## config.mk

```make
export PLATFORM = asap7
export DESIGN_NAME = pwm_duty_sequencer
export DESIGN_NICKNAME = d
export VERILOG_FILES = /design/src/rtl/pwm_pkg.sv /design/src/rtl/pwm_req_arbiter.sv /design/src/rtl/pwm_duty_sequencer.sv
export SDC_FILE = /design/constraint.sdc
export NUM_CORES = 1
export LEC_CHECK = 0
export BUFFER_PORTS_ARGS = -buffer_cell BUFx2_ASAP7_75t_R
export CAP_MARGIN = 10
export CORE_ASPECT_RATIO = 0.7
export CORE_MARGIN = 1
export CORE_UTILIZATION = 55
export CORNER = BC
export DETAILED_ROUTE_END_ITERATION = 16
export GPL_TIMING_DRIVEN = 0
export PLACE_DENSITY = 0.8
export SLEW_MARGIN = 20
export SYNTH_ARGS = -nofsm -noshare
export SYNTH_HDL_FRONTEND = slang
export SYNTH_HIERARCHICAL = 1
export SYNTH_MINIMUM_KEEP_SIZE = 0
export SYNTH_SLANG_ARGS = --single-unit
```

## constraint.sdc

```tcl
# times in ps, capacitances in fF
create_clock -name i_clk -period 280 [get_ports i_clk]
set_input_delay 28 -clock i_clk [delete_from_list [all_inputs] [get_ports i_clk]]
set_output_delay 28 -clock i_clk [all_outputs]
set_load 2 [all_outputs]
```

## src/rtl/pwm_pkg.sv

```systemverilog
// Shared types and default constants for the PWM duty sequencer slice.
// The arbiter and the ramp controller both take their defaults from here.
package pwm_pkg;

   localparam int DUTY_W       = 4;
   localparam int MAX_DUTY     = 10;
   localparam int INIT_DUTY    = 5;
   localparam int RAMP_PERIODS = 2;

   typedef logic [DUTY_W-1:0] duty_t;

   typedef enum logic [1:0] {
      ST_IDLE = 2'd0,
      ST_UP   = 2'd1,
      ST_DOWN = 2'd2
   } state_t;

endpackage

```

## src/rtl/pwm_req_arbiter.sv

```systemverilog
// Combinational request arbiter: host load beats the buttons, and every
// candidate target is clamped to [0, MAX_DUTY] before it reaches the register.
module pwm_req_arbiter #(
   parameter int DUTY_W   = pwm_pkg::DUTY_W,
   parameter int MAX_DUTY = pwm_pkg::MAX_DUTY
) (
   input  logic [DUTY_W-1:0] i_target,
   input  logic              i_load_req,
   input  logic              i_load_ack,
   input  logic [DUTY_W-1:0] i_load_val,
   input  logic              i_inc,
   input  logic              i_dec,
   output logic [DUTY_W-1:0] o_target_next,
   output logic              o_load_accept
);
   import pwm_pkg::*;

   localparam logic [DUTY_W-1:0] MAX_V = DUTY_W'(MAX_DUTY);
   localparam logic [DUTY_W-1:0] ONE_V = DUTY_W'(1);

   function automatic logic [DUTY_W-1:0] clamp_max(input logic [DUTY_W-1:0] v);
      return (v > MAX_V) ? MAX_V : v;
   endfunction

   function automatic logic [DUTY_W-1:0] sat_inc(input logic [DUTY_W-1:0] v);
      return (v >= MAX_V) ? MAX_V : v + ONE_V;
   endfunction

   function automatic logic [DUTY_W-1:0] sat_dec(input logic [DUTY_W-1:0] v);
      return (v == '0) ? '0 : v - ONE_V;
   endfunction

   logic load_win;
   logic inc_only;
   logic dec_only;

   // An ack in the previous cycle blocks a held request, so the host sees
   // at most one acceptance every other cycle.
   always_comb begin
      load_win = i_load_req && !i_load_ack;
      inc_only = i_inc && !i_dec;
      dec_only = i_dec && !i_inc;
   end

   always_comb begin
      o_load_accept = load_win;
      o_target_next = i_target;
      if (load_win) begin
         o_target_next = clamp_max(i_load_val);
      end else if (inc_only) begin
         o_target_next = sat_inc(i_target);
      end else if (dec_only) begin
         o_target_next = sat_dec(i_target);
      end
   end

endmodule

```

## src/rtl/pwm_duty_sequencer.sv

```systemverilog
// Duty-cycle sequencer: holds a target duty and walks the applied duty one
// step toward it every RAMP_PERIODS PWM periods, only on period boundaries.
module pwm_duty_sequencer #(
   parameter int DUTY_W       = pwm_pkg::DUTY_W,
   parameter int MAX_DUTY     = pwm_pkg::MAX_DUTY,
   parameter int INIT_DUTY    = pwm_pkg::INIT_DUTY,
   parameter int RAMP_PERIODS = pwm_pkg::RAMP_PERIODS
) (
   input  logic              i_clk,
   input  logic              i_rst_n,
   input  logic              i_period_end,
   input  logic              i_inc,
   input  logic              i_dec,
   input  logic              i_load_req,
   input  logic [DUTY_W-1:0] i_load_val,
   output logic              o_load_ack,
   output logic [DUTY_W-1:0] o_duty,
   output logic [DUTY_W-1:0] o_target,
   output logic              o_busy,
   output logic              o_duty_upd
);
   import pwm_pkg::*;

   localparam int CNT_W = (RAMP_PERIODS > 1) ? $clog2(RAMP_PERIODS) : 1;
   localparam logic [CNT_W-1:0]  CNT_LAST = CNT_W'(RAMP_PERIODS - 1);
   localparam logic [CNT_W-1:0]  CNT_ONE  = CNT_W'(1);
   localparam logic [DUTY_W-1:0] INIT_V   = DUTY_W'(INIT_DUTY);
   localparam logic [DUTY_W-1:0] ONE_V    = DUTY_W'(1);

   function automatic state_t dir_of(input logic [DUTY_W-1:0] duty,
                                     input logic [DUTY_W-1:0] target);
      if (duty < target) begin
         return ST_UP;
      end else if (duty > target) begin
         return ST_DOWN;
      end
      return ST_IDLE;
   endfunction

   state_t            state_q,  state_d;
   logic [DUTY_W-1:0] duty_q,   duty_d;
   logic [DUTY_W-1:0] target_q, target_d;
   logic [CNT_W-1:0]  cnt_q,    cnt_d;
   logic              ack_q,    ack_d;
   logic              upd_q,    upd_d;

   logic [DUTY_W-1:0] arb_target;
   logic              arb_accept;
   logic              ramping;
   logic              step;

   pwm_req_arbiter #(
      .DUTY_W   (DUTY_W),
      .MAX_DUTY (MAX_DUTY)
   ) u_arb (
      .i_target      (target_q),
      .i_load_req    (i_load_req),
      .i_load_ack    (ack_q),
      .i_load_val    (i_load_val),
      .i_inc         (i_inc),
      .i_dec         (i_dec),
      .o_target_next (arb_target),
      .o_load_accept (arb_accept)
   );

   always_ff @(posedge i_clk or negedge i_rst_n) begin
      if (!i_rst_n) begin
         state_q  <= ST_IDLE;
         duty_q   <= INIT_V;
         target_q <= INIT_V;
         cnt_q    <= '0;
         ack_q    <= 1'b0;
         upd_q    <= 1'b0;
      end else begin
         state_q  <= state_d;
         duty_q   <= duty_d;
         target_q <= target_d;
         cnt_q    <= cnt_d;
         ack_q    <= ack_d;
         upd_q    <= upd_d;
      end
   end

   // The step direction comes from the registered state; the new state is
   // recomputed from the post-edge duty/target so it never goes stale.
   always_comb begin
      target_d = arb_target;
      ack_d    = arb_accept;
      duty_d   = duty_q;
      cnt_d    = cnt_q;
      if (!ramping) begin
         cnt_d = '0;
      end else if (i_period_end) begin
         cnt_d = (cnt_q == CNT_LAST) ? '0 : cnt_q + CNT_ONE;
      end
      if (step) begin
         duty_d = (state_q == ST_UP) ? duty_q + ONE_V : duty_q - ONE_V;
      end
      upd_d   = step;
      state_d = dir_of(duty_d, target_d);
   end

   always_comb begin
      ramping    = (state_q != ST_IDLE);
      step       = ramping && i_period_end && (cnt_q == CNT_LAST);
      o_busy     = ramping;
      o_duty     = duty_q;
      o_target   = target_q;
      o_load_ack = ack_q;
      o_duty_upd = upd_q;
   end

endmodule

```

==> Yosys cells after proc, flatten, opt, wreduce, memory -nomap -nowiden <==
Index checks and enable logic that the tools add are counted.
W data, S select, Z words.
{ "totals": {"regBits": 13, "in_bits": 10, "output_inout_bits": 11, "wordCells": 43} }
{ "op_classes": {"addsub": 5, "order_cmp": 4, "eq_ne": 2, "muxes": 16, "reduce_logical": 10} }
{ "ops": {"columns": ["op", "count"], "rows": [
  ["$mux W4", 8],
  ["$add A4 B1 Y4 const B", 2],
  ["$sub A4 B1 Y4 const B", 2],
  ["$mux W2", 3],
  ["$logic_and A1 B1 Y1", 5],
  ["$mux W1", 5],
  ["$ge A4 B4 Y1 const B", 1],
  ["$gt A4 B4 Y1", 1],
  ["$gt A4 B4 Y1 const B", 1],
  ["$logic_not A4 Y1", 1],
  ["$lt A4 B4 Y1", 1],
  ["$logic_not A1 Y1", 3],
  ["$eq A2 B1 Y1 const B", 1],
  ["$ne A2 B2 Y1 const B", 1],
  ["$reduce_bool A2 Y1", 1],
  ["$add A1 B1 Y1 const B", 1]
]} }

==> Depth between registers and ports, before layout <==
Gate-level depths: netlist of run 1.
{ "logic_depth": {"depth_word": 9, "ltp_mapped": 11, "depth_no_buf": 10} }

==> Hierarchy <==
The synthesis of run 1 kept the hierarchy.
{ "modules_own_cells": {"columns": ["module", "n_inst", "cells_each", "area_each_um2", "seq_area_each_um2"], "rows": [
  ["pwm_duty_sequencer", 1, 67, 10.148, 4.928],
  ["pwm_req_arbiter", 1, 42, 4.403, 0.000]
]} }

==> Worst setup path after synthesis of run 1 <==
No wires, ideal clock.
{ "synth_timing": {"kind": "flip-flop to flip-flop", "from": "register target_q[1] (netlist: o_target[1])", "to": "register state_q[1]", "setup_ps": 14.7, "t_arrival_ps": 238.7, "setup_slack_ps": 26.7, "stages_incl_launch_ff": 12, "n_path_buf": 1, "path_cell_list": "DFFASRHQNx1 INVx1 BUFx6f OR2x6 OA22x2 AO221x1 OA22x2 OR3x1 OA211x2 NOR2x1 MAJx2 MAJx2"} }
{ "synth_via": {"elab_chain_len": 9} }
{ "synth_rtl": {"columns": ["item", "line_no", "rtl"], "rows": [
  ["start: declaration", "pwm_duty_sequencer.sv:42", "logic [DUTY_W-1:0] target_q, target_d;"],
  ["start signal: assignment", "pwm_duty_sequencer.sv:77", "target_q <= target_d;"],
  ["$sub A4 B1 Y4 / $logic_not A4 Y1 (equally long branches)", "pwm_req_arbiter.sv:30", "return (v == '0) ? '0 : v - ONE_V;"],
  ["$mux W4", "pwm_req_arbiter.sv:30", null],
  ["$mux W4", "pwm_req_arbiter.sv:52", "end else if (dec_only) begin"],
  ["$mux W4 *", "pwm_req_arbiter.sv:50", "end else if (inc_only) begin"],
  ["$mux W4 *", "pwm_req_arbiter.sv:48", "if (load_win) begin"],
  ["via arb_target[1]", "pwm_duty_sequencer.sv:47", "logic [DUTY_W-1:0] arb_target;"],
  ["$gt A4 B4 Y1", "pwm_duty_sequencer.sv:34", "end else if (duty > target) begin"],
  ["$mux W1", "pwm_duty_sequencer.sv:34", null],
  ["$mux W1", "pwm_duty_sequencer.sv:32", "if (duty < target) begin"],
  ["$mux W2 *", "pwm_duty_sequencer.sv:37", "return ST_IDLE;"],
  ["via state_d[1]", "pwm_duty_sequencer.sv:40", "state_t state_q, state_d;"],
  ["end signal: assignment", "pwm_duty_sequencer.sv:75", "state_q <= state_d;"],
  ["end: declaration", "pwm_duty_sequencer.sv:40", null]
]} }
The timed path passes the listed nets; every way through them passes the cells marked *.
A chain may end at the register's enable or synchronous reset.

==> Worst setup path in the final report of run 1 <==
Same ends and word-level chain as after synthesis.

==> flow_metrics.env, run 1 <==
export IMPL_grtUsagem3=0.128
export IMPL_grt_most_used_layer="M2"
export IMPL_ys_ff_latch=13
export IMPL_synth_async_reset_ratio=1.00
export IMPL_wire_per_inst_um=1.50
export IMPL_timing_worst_setup_path_type="reg -> reg"
export IMPL_ys_seq_area_frac=0.339
export IMPL_min_path_type="in -> async"
export IMPL_cp_startpoint="o_target[1]"
export IMPL_fin_skew_ps=2.14
export IMPL_drtIter0Drc=35
export IMPL_fmax_ghz=3.79
export IMPL_avgSynthCellArea_um2=0.133
export IMPL_fin_crit_ps=264
export IMPL_r2r_start="o_target[1]"
export IMPL_drt_wl_total_um=262
export IMPL_insertedDiodeCount=0
export IMPL_drtAntennaViolNets=0
export IMPL_postCtsSetupRepairBufs=0
export IMPL_grt_pass1_wl_um=426
export IMPL_timing_final_crit_share=0.941
export IMPL_io_pins=21
export IMPL_rsz0062_at_grt="false"
export IMPL_cts_sinks=13
export IMPL_cts_buffer_depth=2
export IMPL_cts_tree="done"
export IMPL_dp_slack_ps=22.2
export IMPL_ys_flop_type="DFFASRHQNx1"
export IMPL_grt_max_degree=14
export IMPL_first_global_vias=1029
export IMPL_gp_congestion=0.488
export IMPL_maxCapViolations=0
export IMPL_slew_headroom=0.819
export IMPL_hpwl_um=216
export IMPL_worst_pin_slew_ps=58.0
export IMPL_clk_insertion_delay_late_ps=31
export IMPL_nets=157
export IMPL_outcome="completed"
export IMPL_power_leakage_uw=0.00930
export IMPL_path_clk_slew_ps=17
export IMPL_worstRegToRegCells=11
export IMPL_cts_max_level=1
export IMPL_ir_drop_mv=5.95
export IMPL_rows=15
export IMPL_setup_viol_count_final=0
export IMPL_cp_required_ps=297
export IMPL_dieArea_um2=51.4
export IMPL_nFillCells=129
export IMPL_groute_usage_overall=0.0649
export IMPL_start_util=0.589
export IMPL_hold_viol=0
export IMPL_m4_usage=0.0248
export IMPL_synthToLayoutAreaGrowth_pct=21.6
export IMPL_drive_gt1_frac=0.462
export IMPL_synth_cells=109
export IMPL_root_buffer="BUFx2"
export IMPL_drv_slew=0
export IMPL_ys_warn_count=33
export IMPL_finalSetupTns_ps=0
export IMPL_die_w_um=8.15
export IMPL_vias=1072
export IMPL_cts_buffers=3
export IMPL_overflow=0
export IMPL_cts_repair_resized=0
export IMPL_dr_pass1_iters=2
export IMPL_fin_ws_ps=16.4
export IMPL_worstPathMaxFanout=8
export IMPL_grt_use_m2=0.140
export IMPL_arrival_ps=281
export IMPL_synth_cell_types=38
export IMPL_drc=0
export IMPL_core_area_um2=24.7
export IMPL_start_kind="register"
export IMPL_via_per_inst=6.13
export IMPL_end_kind="register"
export IMPL_die_y_um=6.30
export IMPL_synth_area_um2=14.6
export IMPL_port_buffers=19
export IMPL_p_per_area_nw_per_um2=26000
## routing by layer
metal | vias to the layer above | routed length, um
M2 | 565 | 91
M6 | 0 | 0
M5 | 0 | 11
M4 | 16 | 34
M7 | - | 0
M1 | 416 | -
M3 | 75 | 124
## placed cells by master (no fill, tap or decap), types with 2 or more instances in the layout
cell type | netlist | routed
DFFASRHQNx1 | 13 | 13
AO21x1 | 5 | 5
OR4x1 | 3 | 3
OAI21x1 | 3 | 3
OA21x2 | 7 | 7
OR3x1 | 3 | 3
NAND2x1 | 6 | 6
NOR2x1 | 3 | 3
BUFx2 | 3 | 27
INVx2 | 2 | 2
AND2x2 | 4 | 4
INVx1 | 20 | 20
XNOR2x2 | 4 | 4
OA211x2 | 3 | 3
AO221x1 | 2 | 2
TIEHIx1 | 1 | 13
NAND2x2 | 2 | 2
OA22x2 | 2 | 2
MAJx2 | 4 | 4
## sequential cells by signal, summed over array words and instances (netlist names)
register / cells
o_duty_upd: 1
o_target: 4
state_q: 2
o_duty: 4
cnt_q: 1
o_load_ack: 1
## what timing repair did
item	4_1_cts	5_1_grt
endpoints found under the hold margin	1	0
hold buffers	1	0
endpoints found under the setup margin	0	0
## worst max-delay path: stages, from the launching register on
cell and delay, ps:
DFFASRHQNx1 41, INVx1 10, BUFx6f 16, OR2x6 20
OA22x2 19, AO221x1 22, OA22x2 26, OR3x1 21
OA211x2 26, NOR2x1 10, MAJx2 18, MAJx2 17
## worst paths after layout
path                              endpoint  slack (ps)
max in group asynchronous        o_duty[0]         242
min in group i_clk                   cnt_q          17
worst min register to register   o_duty[3]          58
worst max register to register  state_q[1]          16
worst min-delay path            state_q[0]          11
worst max-delay path            state_q[1]          16
## kinds of logic after synthesis
logic type / Yosys count / synth area share
other: 1 / 0.00301
AOI/OAI and AO/OA: 29 / 0.235
xor gates and xnor gates: 6 / 0.0671
buffers and inverters: 29 / 0.113
DFF: 13 / 0.339
and+or+nand+nor: 26 / 0.192
adders and majority gates: 5 / 0.0501
## Yosys cell counts, drive strengths merged, types with 2 or more instances
cell	count	area, um2
DFFASRHQN	13	4.93
INV	24	1.20
OAI21	3	0.350
AO21	6	0.539
OA211	3	0.350
AO221	3	0.452
NAND2	8	0.816
NOR2	3	0.262
AND2	4	0.350
XNOR2	5	0.816
OR4	3	0.306
OR3	4	0.394
OA22	2	0.292
MAJ	4	0.525
OA21	7	0.714
BUF	5	0.452
## report_power, final
part | internal, uW | switching (uW)
registers | 103 | 21.3
logic | 146 | 149
clock network | 19.0 | 22.1
total | 267 | 192
## per-stage QoR
step	hold WS, ps	power, uW	utilization	instance area (um2)	std cells
2_1_floorplan	2.21	373	-	15.1	121
5_1_grt	10.6	474	0.716	17.7	175
3_5_place_dp	32.3	420	0.701	17.3	170
3_3_place_gp	32.6	414	0.701	17.3	170
4_1_cts	11.3	461	0.716	17.7	175
6_report	11.4	459	0.716	17.7	175
## layout make-up
type                    count  area, um2  share of cell area
well taps                  30      0.875              0.0494
clock buffers               4      0.292              0.0165
multi-input cells          66       7.93               0.448
flip-flops and latches     13       4.93               0.278
repair buffers             20       1.46              0.0824
tie cells                  13      0.569              0.0321
inverters                  24       1.20              0.0675
plain buffers               5      0.452              0.0255
No activity file was read; power rests on OpenSTA's default activity.
==> inputs of run 2 (changes only) <==
Settings changed: ABC_AREA set to 1, PLACE_DENSITY 0.8 to 0.79.
==> run 2 against run 1 <==
  * Die area is 14% higher
  * Critical path depth is the same
  * Register-to-register slack gained 29 ps
  * Cell count rose by 20%
  * Maximum frequency rose by 12%
  * Critical path type unchanged
==> flow_metrics.env, run 2 <==
export IMPL_fin_crit_ps=235
export IMPL_setup_viol_count_final=0
export IMPL_synthTopCellsByArea="DFFASRHQNx1 (28%), AOI21x1 (13%), OAI21x1 (8.7%)"
export IMPL_crit_family="compound AO/OA/AOI/OAI gates"
export IMPL_p_per_area_nw_per_um2=26300
export IMPL_finalPower_uw=546
export IMPL_ys_seq_area_frac=0.283
export IMPL_cts_max_level=1
export IMPL_nets=188
export IMPL_power_leakage_uw=0.0101
export IMPL_synth_async_reset_ratio=1.00
export IMPL_root_buffer="BUFx2"
export IMPL_hold_buffers=1
export IMPL_start_util=0.567
export IMPL_cp_required_ps=298
export IMPL_r2r_slack_ps=45
export IMPL_grt_pass1_wl_um=513
export IMPL_cts_buffers=3
export IMPL_hpwl_um=256
export IMPL_ys_ff_latch=13
export IMPL_layout_commonest_cell="BUFx2"
export IMPL_synthToLayoutAreaGrowth_pct=19.2
export IMPL_insertedDiodeCount=0
export IMPL_power_share_sequential=0.243
export IMPL_die_y_um=6.71
export IMPL_first_global_vias=1233
export IMPL_maxCapViolations=0
export IMPL_gp_congestion=0.506
export IMPL_dieArea_um2=58.5
export IMPL_worst_path_buf_inv=2
export IMPL_finalSetupTns_ps=0
export IMPL_drtAntennaViolNets=0
export IMPL_p_clk_frac=0.074
export IMPL_groute_usage_overall=0.0686
export IMPL_comb_power_share=0.683
export IMPL_swShare=0.536
export IMPL_cts_repair_resized=0
export IMPL_outcome="completed"
export IMPL_fin_skew_ps=1.67
export IMPL_synth_area_um2=17.4
export IMPL_drtIter0Drc=7
export IMPL_multi_input_area_um2=10.8
export IMPL_yosys_area_top_type_share=0.283
export IMPL_dr_pass1_iters=2
export IMPL_timing_worst_setup_path_type="reg -> reg"
export IMPL_p_int_uw=253
export IMPL_yosysMostFrequentCell="INVx1"
export IMPL_arrival_ps=253
export IMPL_drt_wl_total_um=290
export IMPL_end_kind="register"
export IMPL_wl_m3_um=137
export IMPL_clk_insertion_delay_late_ps=30
export IMPL_drc=0
export IMPL_drive_gt1_frac=0.295
export IMPL_synth_cell_types=23
export IMPL_ir_drop_mv=7.20
export IMPL_cts_sinks=13
export IMPL_rows=17
export IMPL_path_clk_slew_ps=16
export IMPL_final_seq_area_um2=4.93
export IMPL_avgSynthCellArea_um2=0.125
export IMPL_start_kind="register"
export IMPL_io_pins=21
export IMPL_layout_common_cells="BUFx2 (26), INVx1 (25), AOI21x1 (19)"
export IMPL_ys_warn_count=33
export IMPL_power_switching_uw=292
export IMPL_worst_pin_slew_ps=48.2
export IMPL_slew_headroom=0.849
export IMPL_synth_area_leader_cell="DFFASRHQNx1"
export IMPL_overflow=0
export IMPL_min_path_type="in -> async"
export IMPL_fmax_ghz=4.26
export IMPL_postCtsSetupRepairBufs=0
export IMPL_port_buffers=20
export IMPL_synthTopCellsByCount="INVx1 (25), AOI21x1 (19), NOR2x1 (14)"
export IMPL_crit_slowest_cell="DFFASRHQNx1"
export IMPL_final_core_util=0.676
export IMPL_path_cells="INVx1, NAND2x2, FAx1, XNOR2x2, OAI21x1, INVx1, OAI21x1, NAND2x1, AOI21x1, AOI21x1, NOR2x2"
export IMPL_ys_flop_type="DFFASRHQNx1"
export IMPL_rsz0062_at_grt="false"
export IMPL_wl_m4_um=24
export IMPL_die_w_um=8.73
export IMPL_cts_tree="done"
export IMPL_nFillCells=162
export IMPL_timing_final_crit_share=0.838
export IMPL_hold_viol=0
export IMPL_wire_per_inst_um=1.38
export IMPL_cts_buffer_depth=2
export IMPL_drv_slew=0
export IMPL_slowest_delay_ps=51
export IMPL_synth_cells=139
export IMPL_via_per_inst=5.84
export IMPL_worstPathMaxFanout=3
export IMPL_vias=1227
export IMPL_grt_max_degree=14
export IMPL_wl_m2_um=112
export IMPL_core_area_um2=30.7
-- run 2: logic make-up after synthesis --
logic type | after synthesis | share of synthesized area
AND/OR/NAND/NOR | 51 | 0.335
AO/OA/AOI/OAI | 35 | 0.230
buffers and inverters | 33 | 0.0937
flip-flops | 13 | 0.283
XOR/XNOR | 4 | 0.0368
adder cells (fa/ha/maj) | 2 | 0.0192
other | 1 | 0.00251
-- run 2: metal layers --
layer  track usage  up-vias  part of all wire
M1               -      489                 -
M2           0.156      657              0.39
M3           0.136       60              0.47
M4          0.0203       21             0.083
M5          0.0220        0             0.052
M6               0        0                 0
M7               0        -                 0
-- run 2: final timing paths --
kind / start / to / cells after the start
worst max-delay path: state_q[0] / state_q[1] / 11
worst min-delay path: i_rst_n / cnt_q / 2
max in group asynchronous: i_rst_n / o_duty[0] / 2
min in group i_clk: i_load_req / o_load_ack / 3
worst max register to register: state_q[0] / state_q[1] / 11
worst min register to register: o_load_ack / o_load_ack / 2
-- run 2: power by group through the flow --
| stage | Combinational, uW | Sequential [uW] | Clock (uW) |
|---|---|---|---|
| CTS | 375 | 133 | 41.0 |
| global route | 390 | 134 | 43.6 |
| global placement | 366 | 134 | 0 |
| finish | 373 | 133 | 40.2 |
| detailed placement | 373 | 135 | 0 |
| floorplan | 322 | 132 | 0 |
-- run 2: metrics by stage --
step | std cells | area, um2 | hold slack [ps] | setup slack, ps
5_1_grt | 210 | 20.8 | 9.50 | 37.2
4_1_cts | 210 | 20.8 | 10.9 | 45.9
3_3_place_gp | 205 | 20.4 | 32.1 | 50.3
2_1_floorplan | 151 | 17.9 | 2.21 | 55.5
3_5_place_dp | 205 | 20.4 | 31.9 | 47.9
6_report | 210 | 20.8 | 10.7 | 45.3
-- run 2: final cells by class --
cell class | instances | share of cell area
Multi-Input combinational cell | 92 | 0.521
Sequential cell | 13 | 0.237
Inverter | 32 | 0.0751
Timing Repair Buffer | 21 | 0.0737
Tap cell | 34 | 0.0478
Tie cell | 13 | 0.0274
Clock buffer | 4 | 0.0140
Buffer | 1 | 0.00351
==> inputs of run 3 (changes only) <==
Settings changed: CORE_UTILIZATION 55 to 51, PLACE_DENSITY 0.79 to 0.77.
Clock period 280 ps to 195 ps, I/O delays scaled along.
==> run 3 against run 2 <==
  * The flow now finishes with violations (setup timing)
  * Setup slack worse by 68 ps
  * Maximum frequency up 7.6%
  * Die area up 5.7%
  * Wire length up 3.8%
  * Total power up 54%
==> flow_metrics.env, run 3 (synthesis results as in run 2) <==
export IMPL_outcome="finished with violations"
export IMPL_failed_checks="setup timing"
export IMPL_r2r_slack_ps=-23
export IMPL_fin_crit_ps=218
export IMPL_gp_congestion=0.489
export IMPL_cts_tree="done"
export IMPL_wl_m4_um=33
export IMPL_io_pins=21
export IMPL_dr_pass1_iters=2
export IMPL_cts_buffers=3
export IMPL_layout_commonest_cell="BUFx2"
export IMPL_first_global_vias=1200
export IMPL_cts_max_level=1
export IMPL_via_per_inst=5.77
export IMPL_timing_worst_setup_path_type="reg -> reg"
export IMPL_worstRegToRegCells=12
export IMPL_fin_ws_ps=-23.2
export IMPL_overflow=0
export IMPL_p_clk_frac=0.072
export IMPL_arrival_ps=238
export IMPL_ir_drop_mv=10.4
export IMPL_instances_no_fill=219
export IMPL_start_util=0.549
export IMPL_fmax_ghz=4.58
export IMPL_hold_viol=0
export IMPL_worstPathMaxFanout=3
export IMPL_dieArea_um2=61.9
export IMPL_rsz0062_at_grt="true"
export IMPL_die_w_um=8.99
export IMPL_die_y_um=6.89
export IMPL_clk_insertion_delay_late_ps=31
export IMPL_core_area_um2=31.7
export IMPL_path_clk_slew_ps=17
export IMPL_timing_final_crit_share=1.12
export IMPL_start_kind="register"
export IMPL_r2r_start="state_q[0]"
export IMPL_setup_viol_count_final=2
export IMPL_root_buffer="BUFx2"
export IMPL_drv_slew=0
export IMPL_hpwl_um=254
export IMPL_wire_per_inst_um=1.37
export IMPL_wl_m3_um=142
export IMPL_comb_power_share=0.717
export IMPL_drc=0
export IMPL_top_layer_used="M5"
export IMPL_end_kind="register"
export IMPL_power_leakage_uw=0.0109
export IMPL_port_buffers=20
export IMPL_r2r_end="state_q[1]"
export IMPL_drtIter0Drc=12
export IMPL_maxCapViolations=0
export IMPL_power_switching_uw=433
export IMPL_cp_endpoint="state_q[1]"
export IMPL_cp_required_ps=215
export IMPL_groute_usage_overall=0.0646
export IMPL_drt_wl_total_um=301
export IMPL_cts_buffer_depth=2
export IMPL_drive_gt1_frac=0.357
export IMPL_hold_ws_ps=1.33
export IMPL_swShare=0.514
export IMPL_insertedDiodeCount=0
export IMPL_p_per_area_nw_per_um2=38900
export IMPL_drtAntennaViolNets=0
export IMPL_grt_max_degree=14
export IMPL_min_path_type="in -> async"
export IMPL_nets=197
export IMPL_synthToLayoutAreaGrowth_pct=24.1
export IMPL_cp_startpoint="state_q[0]"
export IMPL_rows=17
export IMPL_power_share_sequential=0.211
export IMPL_dp_cells=205
export IMPL_cts_sinks=13
export IMPL_layout_common_cells="BUFx2 (26), INVx1 (20), AOI21x1 (19)"
export IMPL_p_int_uw=409
export IMPL_grt_pass1_wl_um=512
export IMPL_worst_pin_slew_ps=47.7
export IMPL_wl_m2_um=112
export IMPL_slew_headroom=0.851
export IMPL_fin_skew_ps=1.69
export IMPL_vias=1263
run 3: changes by cell type in the layout (fill, tap and decap cells not counted), sizes merged:
cell	previous run	this run
BUF	26	35
run 3: worst min-delay path by stage:
stage,start,endpoint,depth (start not counted)
after floorplan,i_rst_n,o_duty[0],0
after global placement,i_rst_n,cnt_q,1
after detailed placement,i_rst_n,o_duty_upd,1
after CTS,i_rst_n,o_duty[3],2
after global routing,i_rst_n,o_duty_upd,2
final,i_rst_n,o_duty[3],2
run 3: through the flow:
step | util | TNS (ps) | power (uW) | cell area, um2 | setup slack, ps
floorplan | - | -36.1 | 653 | 18.0 | -24.0
global placement | 0.644 | -53.1 | 719 | 20.4 | -32.7
detailed placement | 0.644 | -61.0 | 729 | 20.4 | -36.7
CTS | 0.676 | -45.7 | 832 | 21.4 | -26.2
global route | 0.682 | -54.4 | 875 | 21.6 | -31.0
finish | 0.682 | -39.1 | 842 | 21.6 | -23.2
run 3: cell type report:
cell class	instances	area, um2
Tie cell	13	0.569
Buffer	1	0.0729
Clock buffer	4	0.292
Tap cell	34	0.991
Sequential cell	13	4.93
Multi-Input combinational cell	92	10.8
Inverter	32	1.63
Timing Repair Buffer	30	2.32
Fill cell	179	10.1
run 3: what timing repair did:
action | in CTS | in global routing
setup buffers | 7 | 2
endpoints found under the hold margin | 13 | 0
pin swaps | 9 | 4
endpoints found under the setup margin | 2 | 2
gates resized for setup | 1 | 1
hold buffers | 1 | 0
cloned | 0 | 0
run 3: per-layer routing:
layer / track usage / vias up
M7: 0 / -
M6: 0 / 0
M5: 0.0236 / 0
M4: 0.0218 / 19
M3: 0.124 / 83
M2: 0.147 / 654
M1: - / 507
run 3: power by group through the flow:
| stage | logic [uW] | clock network [uW] | registers (uW) |
|---|---|---|---|
| after floorplan | 462 | 0 | 191 |
| after CTS | 593 | 61.3 | 178 |
| final | 603 | 60.4 | 178 |
| after global placement | 525 | 0 | 194 |
| after global routing | 630 | 64.7 | 180 |
| after detailed placement | 534 | 0 | 195 |
run 3: worst max-delay path: stages, from the launching register on:
cell,delay [ps]
DFFASRHQNx1,44
INVx1,14
NAND2x2,9
FAx1,19
XNOR2x2,29
NOR2x1,11
NAND2x1,14
NAND3x1,12
NAND2x1,15
INVx1,10
OAI21x1,7
NOR2x1,12
NOR2x2,8
